[config.mk]
export PLATFORM = asap7
export DESIGN_NAME = spi_host_flat
export DESIGN_NICKNAME = d
export VERILOG_FILES = /design/src/rtl/spi_pkg.sv /design/src/rtl/spi_host_if.sv /design/src/rtl/spi_host.sv /design/src/flat_wrapper.sv
export SDC_FILE = /design/constraint.sdc
export NUM_CORES = 1
export LEC_CHECK = 0
export ABC_AREA = 0
export BUFFER_PORTS_ARGS = -buffer_cell BUFx2_ASAP7_75t_R
export CAP_MARGIN = 20
export CORE_MARGIN = 2.5
export CORE_UTILIZATION = 43
export CORNER = TC
export CTS_CLUSTER_DIAMETER = 8
export DETAILED_ROUTE_END_ITERATION = 7
export PLACE_DENSITY = 0.73
export SLEW_MARGIN = 5
export SYNTH_ARGS = -nofsm -noshare
export SYNTH_HDL_FRONTEND = slang
export SYNTH_SLANG_ARGS = --single-unit
[constraint.sdc]
# times in ps, capacitances in fF
create_clock -name sclk -period 250 [get_ports sclk]
set_clock_uncertainty 15 [all_clocks]
set_input_delay 37.5 -clock sclk [delete_from_list [all_inputs] [get_ports sclk]]
set_output_delay 37.5 -clock sclk [all_outputs]
set_load 2 [all_outputs]
[src/rtl/spi_pkg.sv]
// Shared definitions for the SPI host and the on-chip SPI responder: command
// bytes, request opcode encoding and host FSM state encoding.
package spi_pkg;

  localparam logic [7:0] CMD_READ   = 8'h03;
  localparam logic [7:0] CMD_WRITE  = 8'h02;
  localparam logic [7:0] CMD_STREAM = 8'h80;
  localparam logic [7:0] CMD_NOP    = 8'h00;

  typedef enum logic [1:0] {
    OP_READ   = 2'b00,
    OP_WRITE  = 2'b01,
    OP_STREAM = 2'b10,
    OP_NOP    = 2'b11
  } req_op_e;

  // ST_GAP is only reachable when the inter-sequence gap is enabled.
  typedef enum logic [2:0] {
    ST_IDLE = 3'd0,
    ST_ARG  = 3'd1,
    ST_DATA = 3'd2,
    ST_WAIT = 3'd3,
    ST_CAPT = 3'd4,
    ST_GAP  = 3'd5
  } host_state_e;

  typedef struct packed {
    req_op_e    op;
    logic [4:0] addr;
    logic [7:0] data;
  } host_req_t;

endpackage

[src/rtl/spi_host_if.sv]
// Request/response bus between control logic (master) and the SPI host (slave).
interface spi_host_if;

  logic       req_valid;
  logic       req_ready;
  logic [1:0] req_op;
  logic [4:0] req_addr;
  logic [7:0] req_data;
  logic       rsp_valid;
  logic [7:0] rsp_data;

  modport master (
    output req_valid, req_op, req_addr, req_data,
    input  req_ready, rsp_valid, rsp_data
  );

  modport slave (
    input  req_valid, req_op, req_addr, req_data,
    output req_ready, rsp_valid, rsp_data
  );

endinterface

[src/rtl/spi_host.sv]
// Byte-wide SPI command initiator: turns one request into READ/WRITE/STREAM byte
// sequences on mosi. Define SPI_HOST_NOP_GAP_EN to insert one idle GAP cycle after each sequence.
module spi_host
  import spi_pkg::*;
(
  input  logic       sclk,
  input  logic       rst_n,
  spi_host_if.slave  bus,
  output logic [7:0] mosi,
  output logic       cs,
  input  logic [7:0] miso
);

`ifdef SPI_HOST_NOP_GAP_EN
  localparam host_state_e LAST_NEXT = ST_GAP;
`else
  localparam host_state_e LAST_NEXT = ST_IDLE;
`endif

  host_state_e state_q, state_d;
  host_req_t   req_q, req_d;
  logic [7:0]  mosi_q, mosi_d;
  logic        cs_q, cs_d;
  logic        rsp_valid_q, rsp_valid_d;
  logic [7:0]  rsp_data_q, rsp_data_d;
  logic        accept;
  req_op_e     in_op;

  assign bus.req_ready = (state_q == ST_IDLE);
  assign accept        = bus.req_valid && bus.req_ready;
  assign in_op         = req_op_e'(bus.req_op);

  // State and output registers.
  always_ff @(posedge sclk) begin
    // NOTE: sequential state uses non-blocking assignments so every flop
    // samples the pre-edge values regardless of statement order.
    if (!rst_n) begin
      state_q     <= ST_IDLE;
      req_q       <= '{op: OP_NOP, addr: 5'd0, data: 8'd0};
      mosi_q      <= CMD_NOP;
      cs_q        <= 1'b0;
      rsp_valid_q <= 1'b0;
      rsp_data_q  <= 8'h00;
    end else begin
      state_q     <= state_d;
      req_q       <= req_d;
      mosi_q      <= mosi_d;
      cs_q        <= cs_d;
      rsp_valid_q <= rsp_valid_d;
      rsp_data_q  <= rsp_data_d;
    end
  end

  // Next-state logic.
  always_comb begin
    // NOTE: a default assignment before the case keeps every path assigned,
    // so no latch is inferred.
    state_d = state_q;
    case (state_q)
      ST_IDLE: begin
        if (accept) begin
          case (in_op)
            OP_READ, OP_WRITE: state_d = ST_ARG;
            OP_STREAM:         state_d = ST_DATA;
            default:           state_d = ST_IDLE;
          endcase
        end
      end
      ST_ARG:  state_d = (req_q.op == OP_READ) ? ST_WAIT : ST_DATA;
      ST_DATA: state_d = LAST_NEXT;
      ST_WAIT: state_d = ST_CAPT;
      ST_CAPT: state_d = LAST_NEXT;
`ifdef SPI_HOST_NOP_GAP_EN
      ST_GAP:  state_d = ST_IDLE;
`endif
      default: state_d = ST_IDLE;
    endcase
  end

  // Output logic: the byte computed here appears on mosi after the edge that
  // performs the matching state transition.
  always_comb begin
    req_d       = req_q;
    mosi_d      = CMD_NOP;
    cs_d        = 1'b0;
    rsp_valid_d = 1'b0;
    rsp_data_d  = rsp_data_q;
    case (state_q)
      ST_IDLE: begin
        if (accept) begin
          req_d = '{op: in_op, addr: bus.req_addr, data: bus.req_data};
          case (in_op)
            OP_READ: begin
              mosi_d = CMD_READ;
              cs_d   = 1'b1;
            end
            OP_WRITE: begin
              mosi_d = CMD_WRITE;
              cs_d   = 1'b1;
            end
            OP_STREAM: begin
              mosi_d = CMD_STREAM;
              cs_d   = 1'b1;
            end
            default: ;
          endcase
        end
      end
      ST_ARG: begin
        cs_d   = 1'b1;
        mosi_d = (req_q.op == OP_READ) ? {3'b000, req_q.addr}
                                       : {4'b0000, req_q.addr[3:0]};
      end
      ST_DATA: begin
        cs_d   = 1'b1;
        mosi_d = req_q.data;
      end
      ST_CAPT: begin
        rsp_data_d  = miso;
        rsp_valid_d = 1'b1;
      end
      default: ;
    endcase
  end

  assign mosi          = mosi_q;
  assign cs            = cs_q;
  assign bus.rsp_valid = rsp_valid_q;
  assign bus.rsp_data  = rsp_data_q;

endmodule

[src/flat_wrapper.sv]
// flat-port wrapper written by rule: the top's interface ports become plain ports
module spi_host_flat import spi_pkg::*;
  (sclk, rst_n, mosi, cs, miso, bus_req_valid, bus_req_op, bus_req_addr, bus_req_data, bus_req_ready, bus_rsp_valid, bus_rsp_data);
  spi_host_if bus_i ();
  input  logic sclk;
  input  logic rst_n;
  output logic [7:0] mosi;
  output logic cs;
  input  logic [7:0] miso;
  input wire logic [$bits(bus_i.req_valid)-1:0] bus_req_valid;
  input wire logic [$bits(bus_i.req_op)-1:0] bus_req_op;
  input wire logic [$bits(bus_i.req_addr)-1:0] bus_req_addr;
  input wire logic [$bits(bus_i.req_data)-1:0] bus_req_data;
  output wire logic [$bits(bus_i.req_ready)-1:0] bus_req_ready;
  output wire logic [$bits(bus_i.rsp_valid)-1:0] bus_rsp_valid;
  output wire logic [$bits(bus_i.rsp_data)-1:0] bus_rsp_data;
  assign bus_i.req_valid = bus_req_valid;
  assign bus_i.req_op = bus_req_op;
  assign bus_i.req_addr = bus_req_addr;
  assign bus_i.req_data = bus_req_data;
  assign bus_req_ready = bus_i.req_ready;
  assign bus_rsp_valid = bus_i.rsp_valid;
  assign bus_rsp_data = bus_i.rsp_data;
  spi_host u_core (.sclk(sclk), .rst_n(rst_n), .bus(bus_i), .mosi(mosi), .cs(cs), .miso(miso));
endmodule
* Word-level counts from Yosys, hierarchy flattened *
Index checks and enable logic that the tools add are counted.

storage, ports and cells
  flip-flop bits (word level) = 36
  logic and storage cells = 35
  input port bits = 26

operators by class
  eq/ne operators = 7
  multiplexer cells = 12
  reduce and logical (&&, ||, !) cells = 8

operators by type and width
  kind                number
  $pmux 8 s3          2
  $pmux 3 s3          1
  $mux 8              1
  $eq 3x2->1 const B  2
  $mux 5              1
  $logic_not 2->1     2
  $mux 1              4
  $pmux 2 s2          1
  $reduce_or 2->1     2
  $eq 3x1->1 const B  1
  $eq 3x3->1 const B  1
  $logic_not 3->1     1
  $mux 3              1
  $reduce_or 3->1     1
  $eq 2x1->1 const B  1
  $eq 2x2->1 const B  1
  $ne 2x2->1 const B  1
  $pmux 1 s2          1
  $reduce_and 2->1    1
  $logic_and 1x1->1   1

* Depth between registers and ports, before layout *
Gate-level depths: netlist of the first run.

  word-level depth = 5
  depth in mapped cells = 6
  gate-level depth less buffers = 4

* Least setup slack after synthesis of the first run *
OpenSTA, ideal clock, no wires.

  path type = register to register
  start = reg u_core.state_q[1]
  end = reg u_core.rsp_data_q[6], in the netlist u_core.bus.rsp_data[6]
  buffers on the path = 2
  required time = 214.9 ps
  setup time = 20.1 ps
  stages on the path, launching flop included = 7
  setup slack = 22.5 ps
  data arrival time = 192.4 ps
  cells stage by stage = DFFHQNx1 NAND2x1 OR2x2 BUFx4f BUFx6f NAND2x1 OA211x2

on the way
  cells in the longest elaborated chain, start to end = 1

RTL lines
  element                   line            text
  start: declaration        spi_host.sv:20  host_state_e state_q, state_d;
  start signal: assignment  spi_host.sv:45  state_q <= state_d;
  $eq 3x3->1                spi_host.sv:88  case (state_q)
  end signal: assignment    spi_host.sv:50  rsp_data_q <= rsp_data_d;
  end: declaration          spi_host.sv:25  logic [7:0] rsp_data_q, rsp_data_d;

Every way passes these cells.
A chain may end at the register's enable or synchronous reset.

* Worst setup path in the final report of the first run *
  start = reg u_core.state_q[1]
  end = out bus_req_ready

on the way
  cells in the longest elaborated chain, start to end = 1

RTL lines
  element           line                text
  $logic_not 3->1   spi_host.sv:29      assign bus.req_ready = (state_q == ST_IDLE);
  end: declaration  flat_wrapper.sv:14  output wire logic [$bits(bus_i.req_ready)-1:0] bus_req_ready;

Every way passes these cells.

==> results by group, run 1 <==
Hold path
  • Hold path startpoint: bus_req_op[1]
  • Worst Hold Class: primary input to flip-flop
  • Hold Path End: u_core.mosi[7]
  • Hold path depth: 3

Die
  • I/O Pins: 45
  • Row cnt: 25
  • DIE AREA: 144 um^2
  • Die H: roughly 12 um
  • Die width: 12.0 um
  • Initial Util: 45.1%
  • Placeable Area: 47.0 um^2

Pwr
  • Logic pwr share: between 10% and 20%
  • LEAKAGE: 24.6 nW
  • Power, Total: 0.000332 W
  • Cell Pwr Density: 12,000 nW/um^2
  • Seq pwr share: 55.5%
  • Worst VDD drop: 0.00224 V
  • Clock power share: 26.6%
  • Psw: 0.0000833 W
  • Switch share: 25.1%
  • Internal power: 0.000249 W

Yosys
  • Cell Area, Synth: 21.2 um^2
  • Post-Syn Nets: about 190
  • Syn avg cell area: 0.131 um^2
  • Count of cell types in the netlist: 19
  • Most common cell in the netlist: DFFHQNx1
  • Asr flop ratio synth: 0%
  • Post-synth top area cell: DFFHQNx1
  • Synth Register Bits: 36
  • Area contributors post-synth: DFFHQNx1 (50%), OA211x2 (13%), INVx1 (7.2%)
  • Commonest cells post-synth: DFFHQNx1 (36), INVx1 (35), OA211x2 (24)
  • Synth warnings: 1
  • Seq/Total Area, Yosys: about half
  • Post-Syn Instances: 162
  • Share of the synthesized area in the top cell type: 49.6%
  • Prevailing post-synth register cell: DFFHQNx1

Global routing
  • Pin count of the biggest net entering global routing: 21
  • Vias in the first global route: 1,586
  • GRT Util Overall: 4.04%
  • First-pass GRT wire length: 762 um
  • Total grt overflow: 0

CTS
  • CTS tree: built
  • Max Buffers Root-to-Sink: 2
  • CTS Buf Count: 5
  • H-tree depth: 2
  • CTS Sinks: 36
  • Clk root buf: BUFx2
  • Reg clk slew, reported paths: 31 ps
  • Worst-Skew Late Latency: 52 ps

Drt
  • Post-detailed-route wirelength per cell: roughly 1.7 um
  • Post-route DRC: 0
  • WL M4: 40 um
  • M3 wire length: 209 um
  • Post-DR vias/cell: 5.67
  • 1st-iter DRT viols: 36
  • M2 Routed Length: 175 um
  • Final WL: 467 um
  • DR pass1 iterations: 2
  • Vias post-DR: 1,599
  • Post-route ant nets: 0

Critical path
  • Critical Path Sink Type: output pin
  • R2R cell count: 5
  • Startpoint Class: flip-flop
  • Critical path type: flip-flop to output pin
  • R2r setup slk: 12 ps
  • Critical Path RT: 198 ps
  • Worst path arrival time: 188 ps
  • RR Startpoint: u_core.state_q[1]
  • CP max FO: 2
  • R2r endpoint: u_core.mosi[4]

Layout
  • Final core utilization: 59.1%
  • # diodes: 0
  • Area growth syn-to-layout: 31.1%
  • Share of cells above drive strength 1: 49.6%
  • Filler instances: 261
  • Nets@finish: 258

Job
  • # Max-Cap Violations: 0

STA
  • Fin crit share: 96.2%
  • Post-layout min period: ~240 ps
  • Final setup violation count: 0
  • Slew at the pin with the worst max-slew slack: 75.7 ps
  • Setup TNS: 0 ps
  • Final Max Tran Viols: 0
  • Fmax: 4160 MHz
  • Unrepaired setup endpoints after global routing: no
  • Final hold viol count: 0
  • Rel. slew slack: 76.3%

Placement
  • GP Congestion: 0.500
  • I/O Buffers: 44
  • Post-DP HPWL: 348 um

Status
  • Status: completed
## critical path, cell delays in order, from the launching register on
cell and delay, ps:
DFFHQNx1 61, AND3x4 37, BUFx6f 18, BUFx2 21
## power groups by stage
| stage | Combinational, W | Clock (W) | Sequential [W] |
|---|---|---|---|
| after floorplan | 0.0000403 | 0 | 0.000192 |
| after CTS | 0.0000592 | 0.0000896 | 0.000184 |
| after detailed placement | 0.0000513 | 0 | 0.000192 |
| final | 0.0000594 | 0.0000882 | 0.000184 |
| after global placement | 0.0000510 | 0 | 0.000192 |
| after global routing | 0.0000625 | 0.0000952 | 0.000185 |
## per-stage QoR
step	cells	setup slack (ps)	cell area [um^2]	hold slack, ps
after floorplan	162	22.5	21.2	41.9
after global placement	252	27.9	25.3	48.9
after detailed placement	252	26.8	25.3	49.3
after CTS	282	5.34	27.7	13.0
after global routing	282	0.968	27.8	10.1
final	282	9.59	27.8	14.3
## logic make-up (layout without fill, tap and decap cells)
kind of cell	after synthesis	in the layout	share of synthesized area, %
compound gates	45	45	22.9
buf+inv	45	115	12.3
flops	36	36	49.6
simple gates	36	36	15.2
## state kept, by name, summed over array words and instances, names as in the netlist
signal	count
u_core.bus.rsp_valid	1
u_core.cs	1
u_core.bus.rsp_data	8
u_core.mosi	8
u_core.state_q	3
u_core.req_q	15
## cell type report
| class | instances | area (um^2) | area share (%) |
|---|---|---|---|
| clock buffers | 7 | 0.598 | 2.15 |
| multi-input cells | 81 | 8.19 | 29.5 |
| repair buffers | 73 | 5.50 | 19.8 |
| flip-flops and latches | 36 | 10.5 | 37.8 |
| inverters | 35 | 1.53 | 5.51 |
| well taps | 50 | 1.46 | 5.25 |
## worst max-delay path by stage
stage	from	end	slack [ps]	cells past startpoint
after floorplan	u_core.state_q[1]	u_core.bus.rsp_data[6]	23	6
after global placement	u_core.state_q[1]	u_core.mosi[4]	28	4
after detailed placement	u_core.state_q[0]	u_core.state_q[0]	27	5
after CTS	u_core.state_q[1]	bus_req_ready	5	3
after global routing	u_core.state_q[1]	bus_req_ready	1	3
final	u_core.state_q[1]	bus_req_ready	10	3
## metal layers
| layer | GRT usage [%] | part of all wire [%] | up-vias |
|---|---|---|---|
| M1 | - | - | 671 |
| M2 | 7.76 | 37 | 799 |
| M3 | 7.62 | 45 | 94 |
| M4 | 1.84 | 8.6 | 35 |
| M5 | 2.59 | 8.8 | 0 |
| M6 | 0 | 0 | 0 |
| M7 | 0 | 0 | - |
## placed cells by master (no fill, tap or decap), drive strengths merged
| cell type | Yosys | final |
|---|---|---|
| INV | 35 | 35 |
| AO32 | 5 | 5 |
| OA21 | 3 | 3 |
| OR2 | 2 | 2 |
| OR3 | 3 | 3 |
| AND2 | 4 | 4 |
| AND3 | 8 | 8 |
| BUF | 10 | 80 |
| AO21 | 12 | 12 |
| NOR2 | 2 | 2 |
| NAND2 | 16 | 16 |
| OAI21 | 1 | 1 |
| DFFHQN | 36 | 36 |
| OA211 | 24 | 24 |
| AND4 | 1 | 1 |
## timing repair
item / in CTS / in global routing
gates resized for setup: 3 / 1
hold endpoints to repair: 21 / 0
setup buffers: 2 / 0
setup endpoints to repair: 1 / 1
hold buffers: 21 / 0
No activity file was read; power rests on OpenSTA's default activity.
==> inputs of run 2 (changes only) <==
Settings changed: CELL_PAD_IN_SITES_DETAIL_PLACEMENT set to 0, CELL_PAD_IN_SITES_GLOBAL_PLACEMENT set to 1, CORE_UTILIZATION 43 to 40, PLACE_DENSITY 0.73 to 0.84.
==> results by group, run 2 (synthesis results as in run 1) <==
Status
  • Status: completed (unchanged)

Pwr
  • Logic pwr share: 15.5% (was 17.9%)
  • Seq pwr share: 48.4% (was 55.5%)
  • Switch share: 23.4% (was 25.1%)
  • Clock power share: 36.1% (was 26.6%)
  • Psw: 0.0000889 W (was 0.0000833 W)
  • Internal power: 0.000292 W (was 0.000249 W)
  • LEAKAGE: 25.4 nW (was 24.6 nW)
  • Cell Pwr Density: 13,500 nW/um^2 (was 12,000 nW/um^2)
  • Worst VDD drop: 0.00293 V (was 0.00224 V)

Layout
  • Multi-input gate area: 8.19 um^2 (unchanged)
  • Max FFs per register: 15 (unchanged)
  • Commonest non-fill, non-tap cells in the layout: BUFx2 (69), DFFHQNx1 (36), INVx1 (35) (was BUFx2 (70), DFFHQNx1 (36), INVx1 (35))
  • Share of cells above drive strength 1: 49.8% (was 49.6%)
  • Filler instances: 274 (was 261)
  • Most flops, register: u_core.req_q (unchanged)
  • Fin cells: 285 (was 282)
  • Register area: 10.5 um^2 (unchanged)
  • Area growth syn-to-layout: 33.4% (was 31.1%)
  • Most common cell after layout, fill and taps aside: BUFx2 (unchanged)
  • Nets@finish: 258 (unchanged)
  • Final core utilization: 55.7% (was 59.1%)
  • # diodes: 0 (unchanged)

CTS
  • Clk root buf: BUFx2 (unchanged)
  • Max Buffers Root-to-Sink: 2 (unchanged)
  • Reg clk slew, reported paths: 36 ps (was 31 ps)
  • CTS Sinks: 36 (unchanged)
  • CTS tree: built (unchanged)
  • CTS Buf Count: 5 (unchanged)
  • H-tree depth: 2 (unchanged)
  • Worst-Skew Late Latency: 54 ps (was 52 ps)

STA
  • Rel. slew slack: 75.9% (was 76.3%)
  • Hold_ws: 3.65 ps (was 14.3 ps)
  • Unrepaired setup endpoints after global routing: no (unchanged)
  • Final setup violation count: 0 (unchanged)
  • Final hold viol count: 0 (unchanged)
  • Final WS setup: 8.50 ps (was 9.59 ps)
  • Post-layout min period: 242 ps (was 240 ps)
  • Setup TNS: 0 ps (unchanged)
  • Fmax: 4140 MHz (was 4160 MHz)
  • Fin crit share: 96.6% (was 96.2%)
  • Final Max Tran Viols: 0 (unchanged)
  • Slew at the pin with the worst max-slew slack: 77.2 ps (was 75.7 ps)

Drt
  • Post-route DRC: 0 (unchanged)
  • DR pass1 iterations: 2 (unchanged)
  • Vias post-DR: 1,579 (was 1,599)
  • Post-DR vias/cell: 5.54 (was 5.67)
  • 1st-iter DRT viols: 79 (was 36)
  • Post-route ant nets: 0 (unchanged)
  • Post-detailed-route wirelength per cell: 1.61 um (was 1.66 um)
  • Final WL: 460 um (was 467 um)

Placement
  • Post-DP HPWL: 341 um (was 348 um)
  • I/O Buffers: 44 (unchanged)
  • GP Congestion: 0.486 (was 0.500)
  • Cell total after placement: 254 (was 252)
  • DP Worst Slack: 20.0 ps (was 26.8 ps)

Die
  • DIE AREA: 151 um^2 (was 144 um^2)
  • Row cnt: 26 (was 25)
  • Die H: 12.3 um (was 12.0 um)
  • Placeable Area: 50.8 um^2 (was 47.0 um^2)
  • I/O Pins: 45 (unchanged)
  • Die width: 12.3 um (was 12.0 um)
  • Initial Util: 41.7% (was 45.1%)

Global routing
  • Pin count of the biggest net entering global routing: 20 (was 21)
  • Total grt overflow: 0 (unchanged)
  • First-pass GRT wire length: 737 um (was 762 um)
  • Vias in the first global route: 1,496 (was 1,586)
  • GRT Util Overall: 3.78% (was 4.04%)

Critical path
  • Critical Path End: u_core.mosi[2] (was bus_req_ready)
  • Critical path type: flip-flop to flip-flop (was flip-flop to output pin)
  • CP max FO: 7 (was 2)
  • Worst path arrival time: 267 ps (was 188 ps)
  • R2r endpoint: u_core.mosi[2] (was u_core.mosi[4])
  • R2R cell count: 5 (unchanged)
  • Critical Path Start: u_core.state_q[1] (unchanged)
  • Startpoint Class: flip-flop (unchanged)
  • R2r setup slk: 8 ps (was 12 ps)
  • Critical Path Sink Type: flip-flop (was output pin)
  • RR Startpoint: u_core.state_q[1] (unchanged)
  • Critical Path RT: 275 ps (was 198 ps)

Hold path
  • Worst Hold Class: primary input to flip-flop (unchanged)

Job
  • # Max-Cap Violations: 0 (unchanged)
## run 2: changes by cell type in the layout (fill, tap and decap cells not counted), sizes merged
cell and delta:
INV +1
## run 2: critical path, cell delays in order, from the launching register on
cell	delay [ps]
DFFHQNx1	63
BUFx3	26
BUFx3	21
INVx1	14
AND4x1	52
AO32x1	36
## run 2: layout make-up
| cell class | instances | share of cell area [%] |
|---|---|---|
| sequential | 36 | 37.1 |
| multi-input combinational | 81 | 29.0 |
| timing repair buffer | 73 | 19.3 |
| inverter | 35 | 5.42 |
| tap | 52 | 5.36 |
| clock buffer | 7 | 3.56 |
| clock inverter | 1 | 0.258 |
## run 2: how the worst min path moves through the flow
stage,depth (start not counted),to,from,slack [ps]
global placement,2,u_core.mosi[5],u_core.req_q[5],49
detailed placement,2,u_core.req_q[13],u_core.req_q[13],50
finish,3,u_core.bus.rsp_valid,rst_n,4
floorplan,1,u_core.req_q[0],bus_req_data[0],42
CTS,3,u_core.bus.rsp_valid,rst_n,3
global route,3,u_core.bus.rsp_valid,rst_n,2
## run 2: what timing repair did
item,4_1_cts,5_1_grt
hold endpoints to repair,21,0
pin swaps,1,1
hold buffers,21,0
resized for setup,3,0
setup buffers,3,0
endpoints found under the setup margin,1,1
## run 2: power groups by stage
stage	sequential, W	combinational [W]	clock, W
floorplan	0.000192	0.0000403	0
global placement	0.000192	0.0000514	0
detailed placement	0.000192	0.0000514	0
CTS	0.000184	0.0000600	0.000139
global route	0.000185	0.0000624	0.000144
finish	0.000184	0.0000589	0.000137
## run 2: routing by layer
layer	track usage, %	wire (um)	share of wire (%)
M7	0	0	0
M6	0	0	0
M5	1.76	29	6.3
M4	2.54	57	12
M3	6.79	194	42
M2	7.54	178	39
## run 2: stage by stage
stage | cell area [um^2] | power, W
3_3_place_gp | 25.4 | 0.000243
4_1_cts | 28.4 | 0.000383
5_1_grt | 28.3 | 0.000391
6_report | 28.3 | 0.000380
2_1_floorplan | 21.2 | 0.000232
3_5_place_dp | 25.4 | 0.000244
==> inputs of run 3 (changes only) <==
--- a/config.mk
+++ b/config.mk
@@ -12,3 +12,2 @@
 export CELL_PAD_IN_SITES_GLOBAL_PLACEMENT = 1
-export CORE_MARGIN = 2.5
 export CORE_UTILIZATION = 40
@@ -17,2 +16,3 @@
 export DETAILED_ROUTE_END_ITERATION = 7
+export GPL_TIMING_DRIVEN = 0
 export PLACE_DENSITY = 0.84
--- a/constraint.sdc
+++ b/constraint.sdc
@@ -5,2 +5,2 @@
 set_output_delay 37.5 -clock sclk [all_outputs]
-set_load 2 [all_outputs]
+set_load 5 [all_outputs]
==> results by group, run 3 (synthesis results as in run 1) <==
Die
  • Row cnt: 26 (unchanged)
  • Die H: 9.28 um (was 12.3 um)
  • Initial Util: 41.7% (unchanged)
  • Die width: 9.28 um (was 12.3 um)
  • Placeable Area: 50.8 um^2 (unchanged)
  • I/O Pins: 45 (unchanged)
  • DIE AREA: 86.1 um^2 (was 151 um^2)

Placement
  • Post-DP HPWL: 291 um (was 341 um)
  • DP Worst Slack: 9.41 ps (was 20.0 ps)
  • I/O Buffers: 43 (was 44)
  • GP Congestion: 0.501 (was 0.486)
  • Cell total after placement: 257 (was 254)

Critical path
  • Worst path arrival time: 192 ps (was 267 ps)
  • R2r setup slk: 7 ps (was 8 ps)
  • R2R cell count: 7 (was 5)
  • Critical path type: flip-flop to output pin (was flip-flop to flip-flop)
  • R2r endpoint: u_core.bus.rsp_data[6] (was u_core.mosi[2])
  • Critical Path RT: 198 ps (was 275 ps)
  • Critical Path Start: u_core.state_q[1] (unchanged)
  • Worst path most repeated cell: BUFx12f (was BUFx3)
  • Startpoint Class: flip-flop (unchanged)
  • CP max-delay cell: DFFHQNx2 (was DFFHQNx1)
  • Critical path cell sequence: AND3x4, BUFx12f, BUFx12f (was BUFx3, BUFx3, INVx1, AND4x1, AO32x1)
  • CP max FO: 2 (was 7)
  • Critical Path End: bus_req_ready (was u_core.mosi[2])
  • Critical Path Sink Type: output pin (was flip-flop)
  • CP max stage delay: 69 ps (was 63 ps)
  • RR Startpoint: u_core.state_q[1] (unchanged)

STA
  • Rel. slew slack: 83.5% (was 75.9%)
  • Hold_ws: 3.92 ps (was 3.65 ps)
  • Fmax: 4090 MHz (was 4140 MHz)
  • Fin crit share: 97.9% (was 96.6%)
  • Post-layout min period: 245 ps (was 242 ps)
  • Final Max Tran Viols: 0 (unchanged)
  • Final WS setup: 5.30 ps (was 8.50 ps)
  • Slew at the pin with the worst max-slew slack: 52.8 ps (was 77.2 ps)
  • Final setup violation count: 0 (unchanged)
  • Unrepaired setup endpoints after global routing: yes (was no)
  • Final hold viol count: 0 (unchanged)

Layout
  • Max FFs per register: 15 (unchanged)
  • Fin cells: 290 (was 285)
  • Multi-input gate area: 8.19 um^2 (unchanged)
  • Register area: 10.5 um^2 (about the same)
  • Share of cells above drive strength 1: 51.7% (was 49.8%)
  • Most flops, register: u_core.req_q (unchanged)
  • Nets@finish: 263 (was 258)
  • # diodes: 0 (unchanged)
  • Filler instances: 283 (was 274)
  • Most common cell after layout, fill and taps aside: BUFx2 (unchanged)
  • Commonest non-fill, non-tap cells in the layout: BUFx2 (72), INVx1 (35), DFFHQNx1 (34) (was BUFx2 (69), DFFHQNx1 (36), INVx1 (35))
  • Area growth syn-to-layout: 36.8% (was 33.4%)

Drt
  • WL M4: 37 um (was 57 um)
  • M3 wire length: 189 um (was 194 um)
  • Vias post-DR: 1,606 (was 1,579)
  • Post-DR vias/cell: 5.54 (about the same)
  • DR pass1 iterations: 3 (was 2)
  • 1st-iter DRT viols: 36 (was 79)
  • Post-route ant nets: 0 (unchanged)
  • Post-detailed-route wirelength per cell: 1.43 um (was 1.61 um)
  • Final WL: 416 um (was 460 um)
  • M2 Routed Length: 172 um (was 178 um)
  • Post-route DRC: 0 (unchanged)

Pwr
  • Worst VDD drop: 0.00349 V (was 0.00293 V)
  • Power, Total: 0.000369 W (was 0.000380 W)
  • Cell Pwr Density: 12,700 nW/um^2 (was 13,500 nW/um^2)
  • LEAKAGE: 26.9 nW (was 25.4 nW)

CTS
  • H-tree depth: 2 (unchanged)
  • CTS Buf Count: 5 (unchanged)
  • CTS tree: built (unchanged)
  • Clk root buf: BUFx2 (unchanged)
  • CTS Sinks: 36 (unchanged)
  • Max Buffers Root-to-Sink: 2 (unchanged)
  • Worst-Skew Late Latency: 54 ps (about the same)
  • Reg clk slew, reported paths: 35 ps (was 36 ps)

Job
  • # Max-Cap Violations: 0 (unchanged)

Global routing
  • Total grt overflow: 0 (unchanged)
  • GRT Util Overall: 6.39% (was 3.78%)
  • Vias in the first global route: 1,535 (was 1,496)
  • First-pass GRT wire length: 701 um (was 737 um)
  • Pin count of the biggest net entering global routing: 13 (was 20)

Hold path
  • Worst Hold Class: primary input to flip-flop (unchanged)
  • Hold path startpoint: rst_n (unchanged)

Status
  • Status: completed (unchanged)
==> run 3: worst min-delay path by stage <==
stage / to / cells past startpoint
after floorplan: u_core.req_q[0] / 1
after global placement: u_core.req_q[13] / 2
after detailed placement: u_core.mosi[3] / 2
after CTS: u_core.state_q[2] / 3
after global routing: u_core.state_q[2] / 3
final: u_core.state_q[2] / 3
==> run 3: timing repair <==
item	CTS	global route
pin swaps	1	1
endpoints found under the setup margin	1	10
cloned	0	0
setup buffers	5	0
hold buffers	21	0
endpoints found under the hold margin	21	0
gates resized for setup	7	2
==> run 3: where the power goes <==
part | total [W] | internal (W) | switching (W) | leakage, nW
sequential | 0.000184 | 0.000181 | 0.00000353 | 8.12
clock | 0.000117 | 0.0000563 | 0.0000608 | 1.08
combinational | 0.0000675 | 0.0000374 | 0.0000301 | 17.7
total | 0.000369 | 0.000275 | 0.0000944 | 26.9
==> run 3: layout make-up <==
type	instances	share of cell area [%]
multi-input combinational	81	28.3
tap	52	5.23
sequential	36	36.3
clock inverter	1	0.352
clock buffer	7	2.67
buffer	9	3.62
timing repair buffer	69	18.3
inverter	35	5.28
==> run 3: through the flow <==
stage | TNS [ps] | util (%) | cell area [um^2]
after global routing | -0.959 | 57.1 | 29.0
final | 0 | 57.1 | 29.0
after CTS | -1.74 | 57.1 | 29.0
after floorplan | 0 | - | 21.2
after detailed placement | 0 | 50.9 | 25.8
after global placement | 0 | 50.9 | 25.8
==> run 3: critical path, delay by kind of cell, from the launching register on <==
family / cells / cell delay [ps]
buffers and inverters: 2 / 35
DFF: 1 / 69
and+or+nand+nor: 1 / 34
==> run 3: per-layer routing <==
layer	GRT usage, %	share of wire (%)
M2	14.6	41
M3	11.6	45
M4	3.07	8.9
M5	2.12	3.8
M6	0	0
M7	0	0
